$ cat src/rtl/spi_adc_pkg.sv
// Shared definitions for the SPI ADC reader: FSM encoding, frame layout, defaults.
// Latency: n/a (declarations only).
// Backpressure: n/a.
package spi_adc_pkg;

  // FSM encoding
  typedef enum logic [1:0] {
    IDLE  = 2'd0,
    CONV  = 2'd1,
    SHIFT = 2'd2,
    DONE  = 2'd3
  } state_t;

  // Default frame geometry
  localparam int FRAME_BITS_DEF = 34;
  localparam int SAMPLE_W_DEF   = 14;

  // Bit positions of each channel inside the received frame (MSB first, 33..0)
  localparam int CH0_MSB = 31;
  localparam int CH0_LSB = 18;
  localparam int CH1_MSB = 15;
  localparam int CH1_LSB = 2;

  // Counter width able to hold values 0..n-1, never narrower than one bit
  function automatic int cnt_w(input int n);
    return (n > 1) ? $clog2(n) : 1;
  endfunction

endpackage

$ cat src/rtl/spi_adc_reader_sck_gen.sv
// SPI clock generator: clk/2 toggle while enabled, forced low otherwise, with edge flags.
// Latency: o_sck is registered; o_rise/o_fall flag the edge taken on the coming clk edge.
// Backpressure: none; i_en alone gates the toggle.
module spi_sck_gen (
  input  logic clk,
  input  logic reset_n,
  input  logic i_en,
  output logic o_sck,
  output logic o_rise,
  output logic o_fall
);

  logic r_sck;

  // Toggle every clk while enabled; park low when disabled or in reset
  always_ff @(posedge clk) begin
    if (!reset_n) begin
      r_sck <= 1'b0;
    end else if (i_en) begin
      r_sck <= ~r_sck;
    end else begin
      r_sck <= 1'b0;
    end
  end

  assign o_sck  = r_sck;
  assign o_rise = i_en & ~r_sck;
  assign o_fall = i_en &  r_sck;

endmodule

$ cat src/rtl/spi_adc_reader.sv
// SPI master reading one two-channel ADC frame per start request (optional SPI_ADC_READER_OVERRUN_EN adds sticky overrun flag).
// Latency: start accepted -> data_valid after 1 + CONV_CYCLES + 2*FRAME_BITS clk cycles.
// Backpressure: none; start is only sampled in IDLE, starts while busy are dropped.
module spi_adc_reader
  import spi_adc_pkg::*;
#(
  parameter int FRAME_BITS  = FRAME_BITS_DEF,
  parameter int SAMPLE_W    = SAMPLE_W_DEF,
  parameter int CONV_CYCLES = 2
) (
  input  logic                clk,
  input  logic                reset_n,
  input  logic                start,
  input  logic                spimiso,
  output logic                spisck,
  output logic                ad_conv,
  output logic                busy,
  output logic [SAMPLE_W-1:0] sample_ch0,
  output logic [SAMPLE_W-1:0] sample_ch1,
`ifdef SPI_ADC_READER_OVERRUN_EN
  output logic                overrun,
`endif
  output logic                data_valid
);

  localparam int BCW  = cnt_w(FRAME_BITS);
  localparam int CCW  = cnt_w(CONV_CYCLES);
  // The two leading dummy bits simply fall off the top of the shifter.
  localparam int SR_W = CH0_MSB + 1;

  state_t              r_state;
  state_t              w_next_state;
  logic [CCW-1:0]      r_conv_cnt;
  logic [BCW-1:0]      r_bit_cnt;
  logic [SR_W-1:0]     r_sr;
  logic                r_ad_conv;
  logic                r_data_valid;
  logic [SAMPLE_W-1:0] r_ch0;
  logic [SAMPLE_W-1:0] r_ch1;

  logic w_sck;
  logic w_sck_rise;
  logic w_sck_fall;
  logic w_sck_en;
  logic w_start_acc;
  logic w_ad_conv_nxt;
  logic w_dv_nxt;

  assign w_sck_en    = (r_state == SHIFT);
  assign w_start_acc = (r_state == IDLE) && start;

  spi_sck_gen u_sck_gen (
    .clk     (clk),
    .reset_n (reset_n),
    .i_en    (w_sck_en),
    .o_sck   (w_sck),
    .o_rise  (w_sck_rise),
    .o_fall  (w_sck_fall)
  );

  // State register
  always_ff @(posedge clk) begin
    if (!reset_n) begin
      r_state <= IDLE;
    end else begin
      r_state <= w_next_state;
    end
  end

  // Next-state decode and next values of the registered strobes
  always_comb begin
    w_next_state  = r_state;
    w_ad_conv_nxt = 1'b0;
    w_dv_nxt      = 1'b0;
    case (r_state)
      IDLE:  if (start) w_next_state = CONV;
      CONV:  if (r_conv_cnt == '0) w_next_state = SHIFT;
      // Exit on the final high phase; the toggle itself brings spisck back low.
      SHIFT: if ((r_bit_cnt == '0) && w_sck) w_next_state = DONE;
      DONE:  w_next_state = IDLE;
      default: w_next_state = IDLE;
    endcase
    w_ad_conv_nxt = (w_next_state == CONV);
    w_dv_nxt      = (w_next_state == DONE);
  end

  // Conversion and bit counters, input shifter
  always_ff @(posedge clk) begin
    if (!reset_n) begin
      r_conv_cnt <= '0;
      r_bit_cnt  <= BCW'(FRAME_BITS - 1);
      r_sr       <= '0;
    end else begin
      if (w_start_acc) begin
        r_conv_cnt <= CCW'(CONV_CYCLES - 1);
      end else if ((r_state == CONV) && (r_conv_cnt != '0)) begin
        r_conv_cnt <= r_conv_cnt - 1'b1;
      end
      // Reloaded only on entry to SHIFT; saturates at zero
      if ((r_state == CONV) && (w_next_state == SHIFT)) begin
        r_bit_cnt <= BCW'(FRAME_BITS - 1);
      end else if (w_sck_fall && (r_bit_cnt != '0)) begin
        r_bit_cnt <= r_bit_cnt - 1'b1;
      end
      if (w_sck_rise) begin
        r_sr <= {r_sr[SR_W-2:0], spimiso};
      end
    end
  end

  // Registered outputs: convert strobe, valid pulse and sample holding registers
  always_ff @(posedge clk) begin
    if (!reset_n) begin
      r_ad_conv    <= 1'b0;
      r_data_valid <= 1'b0;
      r_ch0        <= '0;
      r_ch1        <= '0;
    end else begin
      r_ad_conv    <= w_ad_conv_nxt;
      r_data_valid <= w_dv_nxt;
      if (w_dv_nxt) begin
        r_ch0 <= SAMPLE_W'(r_sr[CH0_MSB:CH0_LSB]);
        r_ch1 <= SAMPLE_W'(r_sr[CH1_MSB:CH1_LSB]);
      end
    end
  end

`ifdef SPI_ADC_READER_OVERRUN_EN
  logic r_overrun;

  // Sticky flag for starts dropped while busy; an accepted start clears it
  always_ff @(posedge clk) begin
    if (!reset_n) begin
      r_overrun <= 1'b0;
    end else if (w_start_acc) begin
      r_overrun <= 1'b0;
    end else if (start && (r_state != IDLE) && (r_state != DONE)) begin
      r_overrun <= 1'b1;
    end
  end

  assign overrun = r_overrun;
`endif

  assign spisck     = w_sck;
  assign ad_conv    = r_ad_conv;
  assign busy       = (r_state != IDLE);
  assign sample_ch0 = r_ch0;
  assign sample_ch1 = r_ch1;
  assign data_valid = r_data_valid;

endmodule

$ cat config.mk
export PLATFORM = ihp-sg13g2
export DESIGN_NAME = spi_adc_reader
export DESIGN_NICKNAME = d
export VERILOG_FILES = /design/src/rtl/spi_adc_pkg.sv /design/src/rtl/spi_adc_reader_sck_gen.sv /design/src/rtl/spi_adc_reader.sv
export SDC_FILE = /design/constraint.sdc
export NUM_CORES = 1
export LEC_CHECK = 0
export BUFFER_PORTS_ARGS = -buffer_cell sg13g2_buf_4
export CAP_MARGIN = 20
export CORE_UTILIZATION = 30
export DETAILED_ROUTE_END_ITERATION = 8
export PLACE_DENSITY = 0.54
export SLEW_MARGIN = 20
export SYNTH_ARGS = -nofsm -noshare
export SYNTH_HDL_FRONTEND = slang
export SYNTH_SLANG_ARGS = --single-unit
$ cat constraint.sdc
create_clock -name clk -period 2.1 [get_ports clk]
set_input_delay 0.42 -clock clk [delete_from_list [all_inputs] [get_ports clk]]
set_output_delay 0.42 -clock clk [all_outputs]
set_load 0.05 [all_outputs]
After elaboration in Yosys (flattened, before gate mapping)
Index checks and enable logic that the tools add are counted.
{ "classes": {"n_eq_ne": 6, "bitwise": 4, "n_mux": 6, "n_reduce_logical": 12, "addsub": 2} }
{ "op_table": {"columns": ["cell", "count"], "rows": [
  ["== test 2 bit (second input constant)", 4],
  ["case mux 2 bit (4 select lines)", 1],
  ["logical NOT 6 bit", 1],
  ["two-way mux 2 bit", 3],
  ["nonzero test 6 bit", 1],
  ["subtractor 6 x 1 -> 6 bit (second input constant)", 1],
  ["logical AND 1 bit", 5],
  ["== test 2 x 1 -> 1 bit (second input constant)", 2],
  ["nonzero test 2 bit", 2],
  ["AND 1 bit", 2],
  ["logical NOT 2 bit", 1],
  ["two-way mux 1 bit", 2],
  ["inverter 1 bit", 2],
  ["AND reduction 2 bit", 1],
  ["OR reduction 2 bit", 1],
  ["subtractor 1 bit (second input constant)", 1]
]} }
{ "totals": {"word_cells": 39, "out_inout_bits": 32, "reg_bits": 72, "inputBits": 4} }

Logic depth before layout (Yosys ltp)
Gate-level depths: netlist (run 1).
{ "depth": {"word_depth": 7, "ltp_mapped": 7, "mapped_depth_nobuf": 4} }

By module
Synthesis (run 1) repeated with hierarchy kept, for this count alone.
{ "hier_totals": {"cells_unflattened": 322, "area_unflattened_um2": 5795.2} }
{ "by_module_without_submodules": {"columns": ["module", "area_each_um2", "cells_per_inst", "instances", "seq_area_each_um2"], "rows": [
  ["spi_adc_reader", 5708.1, 317, 1, 3478.2],
  ["spi_sck_gen", 87.1, 5, 1, 49.0]
]} }

Worst setup path after synthesis (run 1)
OpenSTA, ideal clock, no wires.
{ "synth_path": {"path_kind": "flip-flop to flip-flop", "start": "reg u_sck_gen.r_sck, in the netlist u_sck_gen.o_sck", "end": "reg r_ch0[7], in the netlist sample_ch0[7]", "arrival_time_ns": 1.111, "setup_ns": 0.126, "synth_period_minus_slack_ns": 1.237, "slack_ns": 0.863, "stages_incl_launch_ff": 8, "path_cell_list": "dfrbpq_1 buf_8 nand3b_1 nor3_2 buf_8 buf_8 nand2b_1 a21oi_1"} }
{ "synth_via": {"elab_chain_cells": 4} }
{ "synth_rtl": {"columns": ["item", "line", "rtl"], "rows": [
  ["from (decl)", "spi_adc_reader_sck_gen.sv:13", "logic r_sck;"],
  ["from (signal assigned)", "spi_adc_reader_sck_gen.sv:20", "r_sck <= ~r_sck;"],
  ["logical AND 1 bit", "spi_adc_reader.sv:79", "SHIFT: if ((r_bit_cnt == '0) && w_sck) w_next_state = DONE;"],
  ["two-way mux 2 bit", "spi_adc_reader.sv:79", null],
  ["case mux 2 bit (4 select lines)", "spi_adc_reader.sv:75", "case (r_state)"],
  ["== test 2 bit", "spi_adc_reader.sv:84", "w_dv_nxt = (w_next_state == DONE);"],
  ["to (signal assigned)", "spi_adc_reader.sv:122", "r_ch0 <= SAMPLE_W'(r_sr[CH0_MSB:CH0_LSB]);"],
  ["to (decl)", "spi_adc_reader.sv:38", "logic [SAMPLE_W-1:0] r_ch0;"]
]} }
Every way passes these cells.
A chain may end at the register's enable or synchronous reset.

Final worst setup path (run 1)
{ "layout_path": {"start": "reg r_state[1]", "end": "reg r_ch0[13], in the netlist sample_ch0[13]"} }
{ "layout_via": {"elab_chain_cells": 3} }
{ "layout_rtl": {"columns": ["item", "line", "rtl"], "rows": [
  ["from (decl)", "spi_adc_reader.sv:31", "state_t r_state;"],
  ["from (signal assigned)", "spi_adc_reader.sv:66", "r_state <= w_next_state;"],
  ["== test 2 bit, or another cell as far along", "spi_adc_reader.sv:75", null],
  ["case mux 2 bit (4 select lines) *", "spi_adc_reader.sv:75", null],
  ["== test 2 bit *", "spi_adc_reader.sv:84", null]
]} }
Every way passes the cells marked *; elsewhere a longest branch is shown, timed or not.

==> results of run 1 <==
flip-flops by register name, summed over array words and instances (netlist names):
signal           cells
r_bit_cnt            6
r_state              2
data_valid           1
r_sr                32
ad_conv              1
sample_ch0          14
sample_ch1          14
u_sck_gen.o_sck      1
r_conv_cnt           1
metrics by stage:
stage,instance area [um2],power [mW],setup WS [ns],instances,hold WS (ns)
after detailed placement,6740,1.97,0.675,436,0.288
final,7180,2.91,0.673,461,0.252
after floorplan,6250,1.94,0.863,391,0.274
after CTS,7180,2.94,0.658,461,0.241
after global routing,7180,3.01,0.512,461,0.219
after global placement,6740,1.97,0.721,436,0.281
cells in the mapped netlist:
master	instances
buf_1	15
o21ai_1	37
or4_1	2
dfrbpq_1	72
a21o_1	1
nor3_1	4
a21oi_1	67
nor3_2	1
nand3b_1	3
inv_1	2
nand2_1	62
buf_2	3
nor4_1	2
tiehi	1
nor2b_1	1
buf_8	5
or2_1	4
nor2_1	3
nand2b_1	33
and2_1	2
path summary, 6_finish.rpt:
| kind | from | cells after the start | slack (ns) | endpoint |
|---|---|---|---|---|
| min | reset_n | 3 | 0.25 | r_conv_cnt |
| max reg2reg | r_state[1] | 7 | 0.67 | sample_ch0[13] |
| max | r_state[1] | 7 | 0.67 | sample_ch0[13] |
| min reg2reg | r_sr[16] | 2 | 0.30 | r_sr[17] |
placed cells by master, fill, tap and decap left out, drive strengths merged:
cell type / Yosys / routed
a21oi: 67 / 67
inv: 2 / 10
and2: 2 / 2
or2: 4 / 4
nand3b: 3 / 3
or4: 2 / 2
a21o: 1 / 1
buf: 23 / 85
nor2b: 1 / 1
nand2b: 33 / 33
nor3: 5 / 5
nand2: 62 / 62
o21ai: 37 / 37
tiehi: 1 / 72
dfrbpq: 72 / 72
nor2: 3 / 3
nor4: 2 / 2
worst reg2reg max path, stage delays in order, from the launching register on:
cell and delay, ns:
dfrbpq_1 0.23, nand3b_1 0.23, nor3_2 0.18, buf_1 0.18, buf_1 0.16, buf_1 0.17
nand2b_1 0.10, a21oi_1 0.06
layer usage:
metal	GRT usage, %	wire length [um]	up-vias
Metal5	0	0	-
Metal4	0	50	0
Metal3	7.46	4240	16
Metal2	10.5	4830	1030
Metal1	-	-	1342
logic make-up after synthesis:
kind of cell	after synthesis	synth area share (%)
AO/OA/AOI/OAI	105	16.7
buffers and inverters	25	4.62
other	1	0.127
AND/OR/NAND/NOR	117	17.0
flip-flops	72	61.5
power by group through the flow:
| stage | clock, mW | combinational (mW) | sequential (mW) |
|---|---|---|---|
| CTS | 0.993 | 0.0862 | 1.86 |
| detailed placement | 0 | 0.0858 | 1.88 |
| global placement | 0 | 0.0863 | 1.88 |
| finish | 0.959 | 0.0861 | 1.86 |
| floorplan | 0 | 0.0568 | 1.89 |
| global route | 1.05 | 0.0975 | 1.86 |
cell type report:
type	instances	share of cell area (%)
Clock buffer	17	5.46
Clock inverter	8	0.607
Inverter	2	0.152
Multi-Input combinational cell	222	26.9
Sequential cell	72	49.1
Tie cell	72	7.28
Timing Repair Buffer	68	10.5
==> results.sh, run 1 <==
export IMPL_path_delay_family="simple AND/OR/NAND/NOR gates"
export IMPL_combPwrFrac_pct=3.0
export IMPL_cp_max_fo=8
export IMPL_cp_cell_sequence="nand3b_1 > nor3_2 > buf_1 > buf_1 > buf_1 > nand2b_1 > a21oi_1"
export IMPL_syn_area_per_cell_um2=17.9
export IMPL_pin_count=36
export IMPL_p_sw_mw=0.443
export IMPL_slowest_stage="dfrbpq_1"
export IMPL_cp_num_buf_inv=3
export IMPL_layout_nets=459
export IMPL_ir_drop_mv=5.14
export IMPL_insertion_delay_ns=0.33
export IMPL_ys_seq_area_share_pct=61.5
export IMPL_n_fill_cell=1203
export IMPL_synth_area_leaders="dfrbpq_1, a21oi_1, nand2_1"
export IMPL_cts_hold_buf=0
export IMPL_grt_max_degree=17
export IMPL_cap_violations=0
export IMPL_ys_types=20
export IMPL_die_y_um=173
export IMPL_pwr_share_clk_pct=33.0
export IMPL_ctsResizeCount=0
export IMPL_rsz0062_at_grt="false"
export IMPL_violations="fanout limit"
export IMPL_setup_viol=0
export IMPL_cp_end_kind="flop"
export IMPL_netlist_area_um2=5730
export IMPL_num_vias=2388
export IMPL_yosysTopAreaCell="dfrbpq_1"
export IMPL_postCtsSetupBuffers=0
export IMPL_crit_arrival_ns=1.64
export IMPL_cp_required_ns=2.31
export IMPL_synth_cells=320
export IMPL_die_w_um=173
export IMPL_num_rows=36
export IMPL_initial_utilization_pct=30.6
export IMPL_synth_seq_cells=72
export IMPL_swShare_pct=15.2
export IMPL_first_iter_violations=79
export IMPL_portBuffers=35
export IMPL_fin_crit_sh_pct=67.9
export IMPL_final_setup_skew_ns=0.00560
export IMPL_synthToLayoutAreaGrowth_pct=25.3
export IMPL_status="finished, violations left"
export IMPL_ant_nets=0
export IMPL_crit_path_start_kind="flop"
export IMPL_nWellTaps=0
export IMPL_dieArea_um2=30000
export IMPL_cts_tree="built"
export IMPL_gp_congestion=0.489
export IMPL_min_path_type="primary input to flop"
export IMPL_cpMostUsedCell="buf_1"
export IMPL_grtUsageTotal_pct=4.40
export IMPL_critical_path_class="flop to flop"
export IMPL_wl_per_cell_um=19.8
export IMPL_dr_pass1_iters=4
export IMPL_slew_violations=0
export IMPL_seq_power_share_pct=64.1
export IMPL_layout_min_cycle_time_ns=1.43
export IMPL_tns_ns=0
export IMPL_max_slew_margin_pct=89.0
export IMPL_max_freq_ghz=0.701
export IMPL_h_tree_depth=4
export IMPL_grt_pass1_vias=2544
export IMPL_root_buffer="buf_4"
export IMPL_multi_input_area_um2=1930
export IMPL_p_leak_nw=748
export IMPL_dp_hpwl_um=6730
export IMPL_clock_sinks=72
export IMPL_cts_buffers=17
export IMPL_drive_gt1_share_pct=11.9
export IMPL_finalHoldViolCount=0
export IMPL_yosys_area_top_type_share_pct=61.5
export IMPL_grt_pass1_wl_um=15300
export IMPL_wirelength_um=9120
export IMPL_vias_per_cell=5.18
export IMPL_coreArea_um2=18700
export IMPL_antenna_found_initial=0
export IMPL_clk_pin_slew_ns=0.03
export IMPL_p_int_mw=2.47
export IMPL_grt_overflow=0
export IMPL_max_stage_delay_ns=0.23
export IMPL_yosys_warnings=1
export IMPL_post_route_util_pct=38.3
export IMPL_p_per_area_nw_per_um2=405
export IMPL_drc=0
export IMPL_antennaDiodeCount=0
export IMPL_drv_fanout=1
export IMPL_seq_area_um2=3530
export IMPL_cts_buffer_depth=2
export IMPL_worstMarginPinSlew_ns=0.275
Power figures use the tool's default switching activity.
==> run 2, diff against run 1 <==
--- a/config.mk
+++ b/config.mk
@@ -9,7 +9,7 @@
 export CAP_MARGIN = 20
 export CORE_UTILIZATION = 30
 export DETAILED_ROUTE_END_ITERATION = 8
-export PLACE_DENSITY = 0.54
+export PLACE_DENSITY = 0.56
 export SLEW_MARGIN = 20
 export SYNTH_ARGS = -nofsm -noshare
 export SYNTH_HDL_FRONTEND = slang
==> constraint.sdc (replaced) <==
create_clock -name clk -period 1.3 [get_ports clk]
set_input_delay 0.26 -clock clk [delete_from_list [all_inputs] [get_ports clk]]
set_output_delay 0.26 -clock clk [all_outputs]
set_load 0.05 [all_outputs]
==> run 2 against run 1 <==
Net effect:
- the run still ends with fanout limit unresolved
- hold slack lost 0.16 ns
- cell area grew 0.51%
- count of clock-buffer cells in the layout is the same
- largest cell class unchanged
- sequential cell count is the same
- sequential share of layout area shrank 0.25 points
- combinational power grew 67%
- register-to-register slack lost 0.54 ns
- via count grew 1.6%
- non-clock buffer count grew 4
- cell count grew 0.87%
- wire length shrank 2.4%
==> results.sh, run 2 (same netlist as run 1, synthesis figures left out) <==
export IMPL_p_int_mw=3.98
export IMPL_first_iter_violations=73
export IMPL_crit_arrival_ns=1.38
export IMPL_final_setup_skew_ns=0.00241
export IMPL_die_w_um=173
export IMPL_grt_max_degree=17
export IMPL_coreArea_um2=18700
export IMPL_initial_utilization_pct=30.6
export IMPL_antennaDiodeCount=0
export IMPL_combPwrFrac_pct=3.1
export IMPL_cts_hold_buf=0
export IMPL_pwr_share_clk_pct=32.9
export IMPL_drive_gt1_share_pct=12.7
export IMPL_cts_buffer_depth=2
export IMPL_dr_pass1_iters=4
export IMPL_cp_end_kind="flop"
export IMPL_num_rows=36
export IMPL_antenna_found_initial=0
export IMPL_dp_hpwl_um=6620
export IMPL_root_buffer="buf_4"
export IMPL_ir_drop_mv=5.81
export IMPL_cap_violations=0
export IMPL_critical_path_class="flop to flop"
export IMPL_layout_min_cycle_time_ns=1.17
export IMPL_clk_pin_slew_ns=0.03
export IMPL_wl_per_cell_um=19.1
export IMPL_wl_metal4_um=19
export IMPL_die_y_um=173
export IMPL_cp_required_ns=1.50
export IMPL_p_per_area_nw_per_um2=652
export IMPL_wl_metal2_um=4780
export IMPL_setup_viol=0
export IMPL_slew_violations=0
export IMPL_largest_reg_flops=32
export IMPL_min_path_type="primary input to flop"
export IMPL_hold_ws_ns=0.0958
export IMPL_p_leak_nw=749
export IMPL_seq_power_share_pct=64.0
export IMPL_cp_max_fo=8
export IMPL_crit_path_start_kind="flop"
export IMPL_finalHoldViolCount=0
export IMPL_final_cell_mix="dfrbpq_1, tiehi, a21oi_1, nand2_1, o21ai_1"
export IMPL_top_layer="Metal4"
export IMPL_fin_ws_ns=0.129
export IMPL_synthToLayoutAreaGrowth_pct=25.9
export IMPL_pin_count=36
export IMPL_dieArea_um2=30000
export IMPL_finalNonFillerCells=465
export IMPL_swShare_pct=15.3
export IMPL_num_vias=2426
export IMPL_cts_buffers=17
export IMPL_max_freq_ghz=0.854
export IMPL_layout_nets=463
export IMPL_drv_fanout=1
export IMPL_place_ws_ns=0.104
export IMPL_max_slew_margin_pct=87.5
export IMPL_status="finished, violations left"
export IMPL_fin_crit_sh_pct=90.1
export IMPL_ant_nets=0
export IMPL_clock_sinks=72
export IMPL_grt_pass1_wl_um=15100
export IMPL_wirelength_um=8900
export IMPL_portBuffers=35
export IMPL_grt_pass1_vias=2610
export IMPL_cts_tree="built"
export IMPL_grtUsageTotal_pct=4.30
export IMPL_rsz0062_at_grt="false"
export IMPL_dp_cells=440
export IMPL_wl_metal3_um=4100
export IMPL_worstMarginPinSlew_ns=0.313
export IMPL_h_tree_depth=4
export IMPL_vias_per_cell=5.22
export IMPL_p_sw_mw=0.719
export IMPL_insertion_delay_ns=0.33
export IMPL_nWellTaps=0
export IMPL_regMostFlops="r_sr"
export IMPL_grt_overflow=0
export IMPL_tns_ns=0
export IMPL_gp_congestion=0.493
export IMPL_violations="fanout limit"
export IMPL_drc=0
==> run 2: changes by cell type in the layout (fill, tap and decap cells not counted), sizes merged <==
cell / change
buf: +4
==> run 2: what timing repair did <==
action / 4_1_cts / 5_1_grt
setup endpoints to repair: 0 / 4
resized for setup: 0 / 2
setup buffers: 0 / 0
endpoints found under the hold margin: 0 / 0
==> run 2: worst paths after layout <==
check / start / slack, ns / depth (start not counted) / end
setup / recovery: r_bit_cnt[5] / 0.13 / 6 / sample_ch1[0]
setup reg to reg: r_bit_cnt[5] / 0.13 / 6 / sample_ch1[0]
hold / removal: reset_n / 0.1 / 3 / r_conv_cnt
hold reg to reg: r_sr[17] / 0.29 / 2 / r_sr[18]
==> run 2: final cells by class <==
class | count | area [um2]
Sequential cell | 72 | 3530
Fill cell | 1197 | 11500
Tie cell | 72 | 523
Inverter | 2 | 10.9
Timing Repair Buffer | 72 | 787
Clock inverter | 8 | 43.5
Multi-Input combinational cell | 222 | 1930
Clock buffer | 17 | 392
==> run 2: worst max-delay path: stages (launching register included) <==
cell and delay (ns):
dfrbpq_1 0.21, or4_1 0.26, nor3_2 0.12, buf_1 0.14, buf_1 0.16, nand2b_1 0.11, a21oi_1 0.06
==> run 2: stage by stage <==
stage	area [um2]	power, mW	utilization [%]
2_1_floorplan	6250	3.14	-
3_3_place_gp	6780	3.18	36.1
3_5_place_dp	6780	3.18	36.1
4_1_cts	7210	4.75	38.5
5_1_grt	7220	4.86	38.5
6_report	7220	4.70	38.5
==> run 2: power by group through the flow <==
stage / combinational [mW] / sequential [mW] / clock (mW)
final: 0.144 / 3.01 / 1.55
after floorplan: 0.0917 / 3.05 / 0
after detailed placement: 0.141 / 3.04 / 0
after global placement: 0.141 / 3.04 / 0
after CTS: 0.141 / 3.01 / 1.60
after global routing: 0.162 / 3.01 / 1.69
==> run 2: metal layers <==
layer / vias up / global-route usage (%)
Metal5: - / 0
Metal4: 0 / 0
Metal3: 4 / 7.04
Metal2: 1070 / 10.5
Metal1: 1352 / -
==> run 3, diff against run 2 <==
--- a/config.mk
+++ b/config.mk
@@ -7,9 +7,10 @@
 export LEC_CHECK = 0
 export BUFFER_PORTS_ARGS = -buffer_cell sg13g2_buf_4
 export CAP_MARGIN = 20
-export CORE_UTILIZATION = 30
+export CORE_UTILIZATION = 52
 export DETAILED_ROUTE_END_ITERATION = 8
-export PLACE_DENSITY = 0.56
+export PLACE_DENSITY = 0.85
+export REMOVE_ABC_BUFFERS = 1
 export SLEW_MARGIN = 20
 export SYNTH_ARGS = -nofsm -noshare
 export SYNTH_HDL_FRONTEND = slang
==> run 3 against run 2 <==
Net effect:
- global-route usage rose by 2.5 points
- cell area rose by 0.38%
- largest cell class unchanged
- sequential power barely moved
- utilization rose by 29 points
- non-clock buffer count rose by 4
- critical path depth fell by 4
- wire length rose by 1.1%
- the run still ends with fanout limit unresolved
- fmax fell by 3.8%
==> results.sh, run 3 (same netlist as run 1, synthesis figures left out) <==
export IMPL_antenna_found_initial=0
export IMPL_final_area_um2=7240
export IMPL_dieArea_um2=19600
export IMPL_slowest_stage="dfrbpq_1"
export IMPL_num_rows=27
export IMPL_cts_tree="built"
export IMPL_drive_gt1_share_pct=12.4
export IMPL_p_per_area_nw_per_um2=648
export IMPL_cts_buffer_depth=2
export IMPL_layout_min_cycle_time_ns=1.22
export IMPL_grt_max_degree=17
export IMPL_die_y_um=140
export IMPL_cts_buffers=17
export IMPL_drv_fanout=1
export IMPL_initial_utilization_pct=53.7
export IMPL_finalHoldViolCount=0
export IMPL_status="finished, violations left"
export IMPL_crit_path_start_kind="flop"
export IMPL_num_vias=2489
export IMPL_cp_required_ns=1.04
export IMPL_p_leak_nw=255
export IMPL_cts_hold_buf=0
export IMPL_setup_viol=0
export IMPL_max_freq_ghz=0.822
export IMPL_cp_max_fo=8
export IMPL_regMostFlops="r_sr"
export IMPL_wl_per_cell_um=19.2
export IMPL_clock_sinks=72
export IMPL_ant_nets=0
export IMPL_dp_hpwl_um=6800
export IMPL_insertion_delay_ns=0.33
export IMPL_antennaDiodeCount=0
export IMPL_finalNonFillerCells=469
export IMPL_drc=0
export IMPL_cp_cell_sequence="buf_1 > buf_4"
export IMPL_cap_violations=0
export IMPL_first_iter_violations=201
export IMPL_ctsResizeCount=0
export IMPL_nWellTaps=0
export IMPL_portBuffers=35
export IMPL_ir_drop_mv=7.38
export IMPL_largest_reg_flops=32
export IMPL_pin_count=36
export IMPL_layout_nets=467
export IMPL_crit_arrival_ns=0.96
export IMPL_h_tree_depth=4
export IMPL_final_setup_skew_ns=0.00364
export IMPL_synthToLayoutAreaGrowth_pct=26.4
export IMPL_violations="fanout limit"
export IMPL_clk_pin_slew_ns=0.03
export IMPL_cp_end_kind="output pin"
export IMPL_worstMarginPinSlew_ns=0.307
export IMPL_post_route_util_pct=67.8
export IMPL_grt_overflow=0
export IMPL_root_buffer="buf_4"
export IMPL_vias_per_cell=5.31
export IMPL_tns_ns=0
export IMPL_grtUsageTotal_pct=6.77
export IMPL_coreArea_um2=10700
export IMPL_slew_violations=0
export IMPL_min_path_type="primary input to flop"
export IMPL_grt_pass1_vias=2481
export IMPL_max_stage_delay_ns=0.22
export IMPL_dp_cells=444
export IMPL_gp_congestion=0.467
export IMPL_dr_pass1_iters=4
export IMPL_fin_crit_sh_pct=93.6
export IMPL_critical_path_class="flop to output pin"
export IMPL_final_cell_mix="dfrbpq_1, tiehi, a21oi_1, nand2_1, o21ai_1"
export IMPL_max_slew_margin_pct=87.8
export IMPL_rsz0062_at_grt="false"
export IMPL_wirelength_um=9000
export IMPL_grt_pass1_wl_um=15000
export IMPL_die_w_um=140
export IMPL_postCtsSetupBuffers=0
export IMPL_placed_area_um2=6810
[run 3: layout make-up]
type | count | area, um2
Timing Repair Buffer | 76 | 815
Tie cell | 72 | 523
Inverter | 2 | 10.9
Multi-Input combinational cell | 222 | 1930
Sequential cell | 72 | 3530
Fill cell | 520 | 3440
Clock buffer | 17 | 392
Clock inverter | 8 | 43.5
[run 3: where the power goes]
group	switching [mW]	internal [mW]
clock network	0.592	0.945
logic	0.106	0.0366
registers	0.00803	3.00
[run 3: worst max-delay path: cells and delay by family (launching register included)]
kind / cells / cell delay (ns)
buf+inv: 2 / 0.40
flops: 1 / 0.22
[run 3: through the flow]
stage	total power, mW	worst slack, ns	hold slack, ns
6_report	4.69	0.0830	0.0867
5_1_grt	4.84	0.00134	0.0669
4_1_cts	4.72	0.0596	0.0737
3_5_place_dp	3.18	0.136	0.285
3_3_place_gp	3.18	0.204	0.283
2_1_floorplan	3.12	-0.886	0.274
[run 3: worst paths after layout]
| kind | slack [ns] | end | cells after the start | from |
|---|---|---|---|---|
| setup / recovery | 0.08 | spisck | 2 | u_sck_gen.o_sck |
| setup reg to reg | 0.12 | sample_ch1[6] | 6 | r_bit_cnt[5] |
| hold reg to reg | 0.30 | r_sr[1] | 2 | r_sr[0] |
| hold / removal | 0.09 | r_conv_cnt | 3 | reset_n |
[run 3: routing by layer]
metal	vias up	GRT usage [%]	wire length, um
Metal4	0	0	124
Metal1	1363	-	-
Metal5	-	0	0
Metal3	36	9.12	3610
Metal2	1090	19.3	5270
